$ cat config.mk
export PLATFORM = ihp-sg13g2
export DESIGN_NAME = power_trigger_1500
export DESIGN_NICKNAME = d
export VERILOG_FILES = /design/src/rtl/power_trigger_1500.sv
export SDC_FILE = /design/constraint.sdc
export NUM_CORES = 2
export LEC_CHECK = 0
export ABC_CLOCK_PERIOD_IN_PS = 3600
export BUFFER_PORTS_ARGS = -buffer_cell sg13g2_buf_2
export CAP_MARGIN = 20
export CORE_MARGIN = 20
export CORE_UTILIZATION = 57
export DETAILED_ROUTE_END_ITERATION = 7
export GPL_ROUTABILITY_DRIVEN = 0
export PLACE_DENSITY = 0.77
export SLEW_MARGIN = 0
export SYNTH_ARGS = -nofsm -noshare
export SYNTH_HDL_FRONTEND = slang
export SYNTH_SLANG_ARGS = --single-unit
$ cat constraint.sdc
create_clock -name aclk -period 3.6 [get_ports aclk]
set_input_delay 0.72 -clock aclk [delete_from_list [all_inputs] [get_ports aclk]]
set_output_delay 0.72 -clock aclk [all_outputs]
set_load 0.03 [all_outputs]
$ cat src/rtl/power_trigger_1500.sv
// Power-threshold trigger: squares NSAMPS lanes, keeps a WINDOW_CLKS sliding power sum, fires a pulse then holds off.
// Optional peak tracker on output peak_o is compiled in when PWRTRIG_PEAK_EN is defined.
module power_trigger_1500 #(
    parameter  int INBITS       = 12,
    parameter  int NSAMPS       = 4,
    parameter  int WINDOW_CLKS  = 4,
    parameter  int HOLDOFF_CLKS = 32,
    localparam int PWRBITS      = 2*INBITS + 1 + $clog2(WINDOW_CLKS)
) (
    input  logic                     aclk,
    input  logic                     aresetn,
    input  logic [INBITS*NSAMPS-1:0] data_i,
    input  logic [PWRBITS-1:0]       thresh_i,
    input  logic                     thresh_valid_i,
    input  logic                     count_clr_i,
    output logic [PWRBITS-1:0]       power_o,
    output logic                     trig_o,
    output logic                     armed_o,
    output logic [15:0]              trig_count_o
`ifdef PWRTRIG_PEAK_EN
   ,output logic [PWRBITS-1:0]       peak_o
`endif
);

    localparam int SQBITS = 2*INBITS - 1;
    localparam int PSBITS = 2*INBITS + 1;

    typedef enum logic [1:0] {IDLE, ARMED, HOLDOFF} state_t;

    logic [INBITS*NSAMPS-1:0] data_q;
    logic [SQBITS-1:0]        sq_d [NSAMPS];
    logic [SQBITS-1:0]        sq_q [NSAMPS];
    logic [PSBITS-1:0]        psum_d, psum_q;
    logic [PSBITS-1:0]        hist_q [WINDOW_CLKS];
    logic [PWRBITS-1:0]       power_q;
    logic [PWRBITS-1:0]       thresh_q;
    logic                     loaded_q;
    state_t                   state_q;
    logic                     armed_q;
    logic                     trig_q;
    logic [7:0]               hold_q;
    logic [15:0]              count_d, count_q;

    // Sign-extend to full product width so the unsigned low bits equal the signed square.
    function automatic logic [SQBITS-1:0] square(input logic [INBITS-1:0] s);
        logic [2*INBITS-1:0] ext;
        ext = {{INBITS{s[INBITS-1]}}, s};
        return SQBITS'(ext * ext);
    endfunction

    // NOTE: combinational blocks use blocking '=' and assign every output first, so no latch is inferred.
    always_comb begin
        psum_d = '0;
        for (int k = 0; k < NSAMPS; k++) begin
            sq_d[k] = square(data_q[INBITS*k +: INBITS]);
            psum_d  = psum_d + PSBITS'(sq_q[k]);
        end
    end

    // NOTE: the history is a small memory that is still reset, because the subtraction relies on it starting at zero.
    always_ff @(posedge aclk or negedge aresetn) begin
        if (!aresetn) begin
            data_q  <= '0;
            psum_q  <= '0;
            power_q <= '0;
            for (int k = 0; k < NSAMPS; k++) sq_q[k] <= '0;
            for (int k = 0; k < WINDOW_CLKS; k++) hist_q[k] <= '0;
        end else begin
            data_q  <= data_i;
            sq_q    <= sq_d;
            psum_q  <= psum_d;
            power_q <= power_q + PWRBITS'(psum_q) - PWRBITS'(hist_q[WINDOW_CLKS-1]);
            hist_q[0] <= psum_q;
            for (int k = 1; k < WINDOW_CLKS; k++) hist_q[k] <= hist_q[k-1];
        end
    end

    // The compare sees the registered threshold, so a same-edge load only affects later decisions.
    always_ff @(posedge aclk or negedge aresetn) begin
        if (!aresetn) begin
            thresh_q <= '1;
            loaded_q <= 1'b0;
            state_q  <= IDLE;
            armed_q  <= 1'b0;
            trig_q   <= 1'b0;
            hold_q   <= '0;
        end else begin
            trig_q <= 1'b0;
            if (thresh_valid_i) begin
                thresh_q <= thresh_i;
                loaded_q <= 1'b1;
            end
            unique case (state_q)
                IDLE: begin
                    if (loaded_q) begin
                        state_q <= ARMED;
                        armed_q <= 1'b1;
                    end
                end
                ARMED: begin
                    if (power_q > thresh_q) begin
                        trig_q  <= 1'b1;
                        hold_q  <= 8'(HOLDOFF_CLKS - 1);
                        state_q <= HOLDOFF;
                        armed_q <= 1'b0;
                    end
                end
                HOLDOFF: begin
                    if (hold_q == 8'd0) begin
                        state_q <= ARMED;
                        armed_q <= 1'b1;
                    end else begin
                        hold_q <= hold_q - 8'd1;
                    end
                end
                default: begin
                    state_q <= IDLE;
                    armed_q <= 1'b0;
                end
            endcase
        end
    end

    always_comb begin
        count_d = count_q;
        if (count_clr_i)
            count_d = '0;
        else if (trig_q && count_q != 16'hFFFF)
            count_d = count_q + 16'd1;
    end

    always_ff @(posedge aclk or negedge aresetn) begin
        if (!aresetn) count_q <= '0;
        else          count_q <= count_d;
    end

`ifdef PWRTRIG_PEAK_EN
    logic [PWRBITS-1:0] peak_q;

    always_ff @(posedge aclk or negedge aresetn) begin
        if (!aresetn)              peak_q <= '0;
        else if (count_clr_i)      peak_q <= '0;
        else if (power_q > peak_q) peak_q <= power_q;
    end

    assign peak_o = peak_q;
`endif

    assign power_o      = power_q;
    assign trig_o       = trig_q;
    assign armed_o      = armed_q;
    assign trig_count_o = count_q;

endmodule
==> flow_summary_export.csv <==
group,metric,value,unit
outcome,status,"finished with violations",
outcome,violations,"max-fanout violations, negative setup slack",
die,die_h,399.9,um
synthesis,synth_cell_types,41,
timing,finalSetupViolations,2,
place,dpl.hpwl,122500,um
timing,finalHoldViolCount,0,
setup_path,start_kind,"flip-flop",
setup_path,reg2reg_depth,29,
setup_path,cp-endpoint,"psum_q[23]",
place,portBuffers,123,
setup_path,cp_data_arrival_time,3880,ps
clock_network,cts.sinks,343,
clock_network,clock-root-buffer,"buf_16",
setup_path,r2r_end,"psum_q[23]",
synthesis,ys_seq_area_share,22.76,%
global_routing,antenna_found_initial,3,
global_routing,grt_pass1_vias,39230,
clock_network,cts_tree,"built",
detailed_routing,drt-metal2-wl,79740,um
power,p_sw,11.82,mW
global_routing,globalRouteTotalUtil,11.98,%
power,clkPwrFrac,11.9,%
timing,fin_crit,3722,ps
die,taps,0,
timing,rsz0062_at_grt,"yes",
setup_path,cp_top_family,"compound AO/OA/AOI/OAI gates",
setup_path,path_depth,29,
die,initial_core_util,57.80,%
timing,whs,188.4,ps
power,power_density,361.9,nW/um2
power,p_total,29.52,mW
power,internal-power,17.70,mW
die,ioPinCount,124,
power,pwr-share-comb,60.1,%
clock_network,clock_path_buffers,3,
timing,worst_slack,-122.1,ps
setup_path,worst-path-buf-inv,7,
detailed_routing,drt_iter0_drc,2917,
detailed_routing,vias,43190,
timing,slew_headroom,80.59,%
synthesis,synth-seq-cells,343,
clock_network,insertion_delay,300,ps
timing,finalCritPeriodShare,103.4,%
detailed_routing,drc,0,
power,p_leak,3345,nW
cells_and_area,drive_above_1_share,9.076,%
min_path,worstHoldPathType,"reg -> reg",
global_routing,grt_overflow,0,
synthesis,syn_avg_cell_area,12.00,um2
cells_and_area,nets,6851,
detailed_routing,post_drt_wl_per_cell,23.41,um
clock_network,htreeDepth,3,
timing,worst_clock_skew,20.87,ps
synthesis,synth_nets,6231,
cells_and_area,mostFrequentLayoutCells,"918 x buf_1, 726 x xnor2_1, 674 x o21ai_1",
timing,fmax,268.7,MHz
detailed_routing,viasPerCell,6.373,
timing,worstMarginPinSlew,486.6,ps
detailed_routing,drt-total-wl,158700,um
detailed_routing,metal3WireLength,67540,um
setup_path,worstSetupPathType,"reg -> reg",
setup_path,cp_slowest_cell,"a221oi_1",
clock_network,hold_buffers,0,
synthesis,syn_area,73840,um2
power,peakVddDrop,28230,uV
flow_run,maxCapViolCount,0,
power,p_seq_share,28.1,%
place,place_area,75230,um2
detailed_routing,dr.pass1.iters,5,
setup_path,critical_path.max_stage_delay,250,ps
timing,slew_violations,0,
cells_and_area,areaGrowthSynthToFinish,10.47,%
die,rows,94,
timing,fin_tns_setup,-201.7,ps
die,die_x,399.9,um
setup_path,startpoint,"sq_q[30]",
die,dieArea,159900,um2
synthesis,syn_inst,6152,
timing,drv_fanout,1,
die,core,127700,um2
min_path,whs_path_depth,0,
setup_path,r2r-start,"sq_q[30]",
power,swShare,40.03,%
setup_path,ff2ff_setup_slack,-120,ps
clock_network,path_clk_slew,30,ps
synthesis,synth_flop_cell,"dfrbpq_1",
global_routing,grt_max_degree,9,
cells_and_area,fin_area,81580,um2
clock_network,cts_inserted_buffers,52,
setup_path,cp-end-kind,"flip-flop",
detailed_routing,routed-wl-metal4,11140,um
setup_path,path_max_fanout,6,
setup_path,worst_ep_required_time,3760,ps
cells_and_area,final_common_cell,"buf_1",
synthesis,ys_warn_count,1,
global_routing,grt_pass1_wl,242100,um
detailed_routing,drtAntennaViolNets,0,
-- power by group through the flow --
stage	Sequential (mW)	Combinational, mW	Clock (mW)
detailed placement	8.32	15.7	0
finish	8.29	17.7	3.51
CTS	8.29	16.2	3.52
floorplan	7.94	13.2	0
global route	8.42	19.5	3.66
global placement	8.26	15.2	0
-- final cells by class --
class	count	area, um2
multi-input cells	4903	50620
fillers	6829	46170
flip-flops and latches	343	16880
repair buffers	1252	10250
clock buffers	57	2586
inverters	220	1225
clock inverters	1	5.443
diodes	1	5.443
-- synthesized netlist by cell type, drive strengths merged, types with 104 or more instances --
cell type,number,area (um2)
xnor2,726,10540
nand2,701,5098
buf,686,5922
o21ai,674,6115
nor2,628,4572
a21oi,505,4603
dfrbpq,343,16800
xor2,252,3658
inv,220,1217
a22oi,166,1801
nand2b,166,1506
nor3,156,1444
nand3,146,1325
and2,130,1179
a21o,117,1488
or2,104,945.3
-- registers in the layout, indices dropped and copies added (netlist names) --
| register | count |
|---|---|
| loaded_q | 1 |
| trig_o | 1 |
| data_q | 48 |
| hold_q | 8 |
| hist_q | 100 |
| thresh_q | 27 |
| sq_q | 88 |
| power_o | 27 |
| state_q | 2 |
| psum_q | 25 |
| trig_count_o | 16 |
-- timing repair --
item | 4_1_cts | 5_1_grt
pin swaps | 60 | 284
gates resized for setup | 31 | 308
endpoints found under the setup margin | 12 | 32
setup buffers | 50 | 265
hold endpoints to repair | 0 | 0
-- kinds of logic (layout without fill, tap and decap cells) --
family / after synthesis / in the layout / share of synthesized area [%]
other: 0 / 1 / 0
flip-flops: 343 / 343 / 22.76
AO/OA/AOI/OAI: 1551 / 1551 / 20.72
buffers and inverters: 906 / 1530 / 9.670
multiplexers: 68 / 68 / 1.698
XOR/XNOR: 978 / 978 / 19.23
AND/OR/NAND/NOR: 2306 / 2306 / 25.93
-- layer usage --
metal | share of wire (%) | GRT usage, %
Metal4 | 7.0 | 0.4104
Metal2 | 50 | 29.75
Metal5 | 0.15 | 0.02124
Metal3 | 43 | 18.83
-- metrics by stage --
stage / setup slack (ps) / util (%) / std cells
detailed placement: -166.5 / 58.89 / 6403
CTS: -3.296 / 61.35 / 6511
global placement: -24.15 / 58.89 / 6403
finish: -122.1 / 63.86 / 6777
floorplan: 46.65 / - / 6152
global route: -406.0 / 63.85 / 6776
-- worst min-delay path by stage --
stage	start	slack [ps]	to
4_1_cts	hist_q[57]	180	hist_q[32]
2_1_floorplan	hist_q[25]	180	hist_q[0]
5_1_grt	hist_q[57]	180	hist_q[32]
3_5_place_dp	hist_q[26]	180	hist_q[1]
3_3_place_gp	hist_q[33]	180	hist_q[8]
6_report	hist_q[38]	190	hist_q[13]
-- worst register-to-register path: cells and delay by family, from the launching register on --
kind | cells | stage delay, ps
AO/OA/AOI/OAI | 14 | 1850
XOR/XNOR | 2 | 190
buffers and inverters | 7 | 690
flip-flops | 1 | 210
AND/OR/NAND/NOR | 6 | 660
Note: power is estimated with default switching activity, not from simulation.
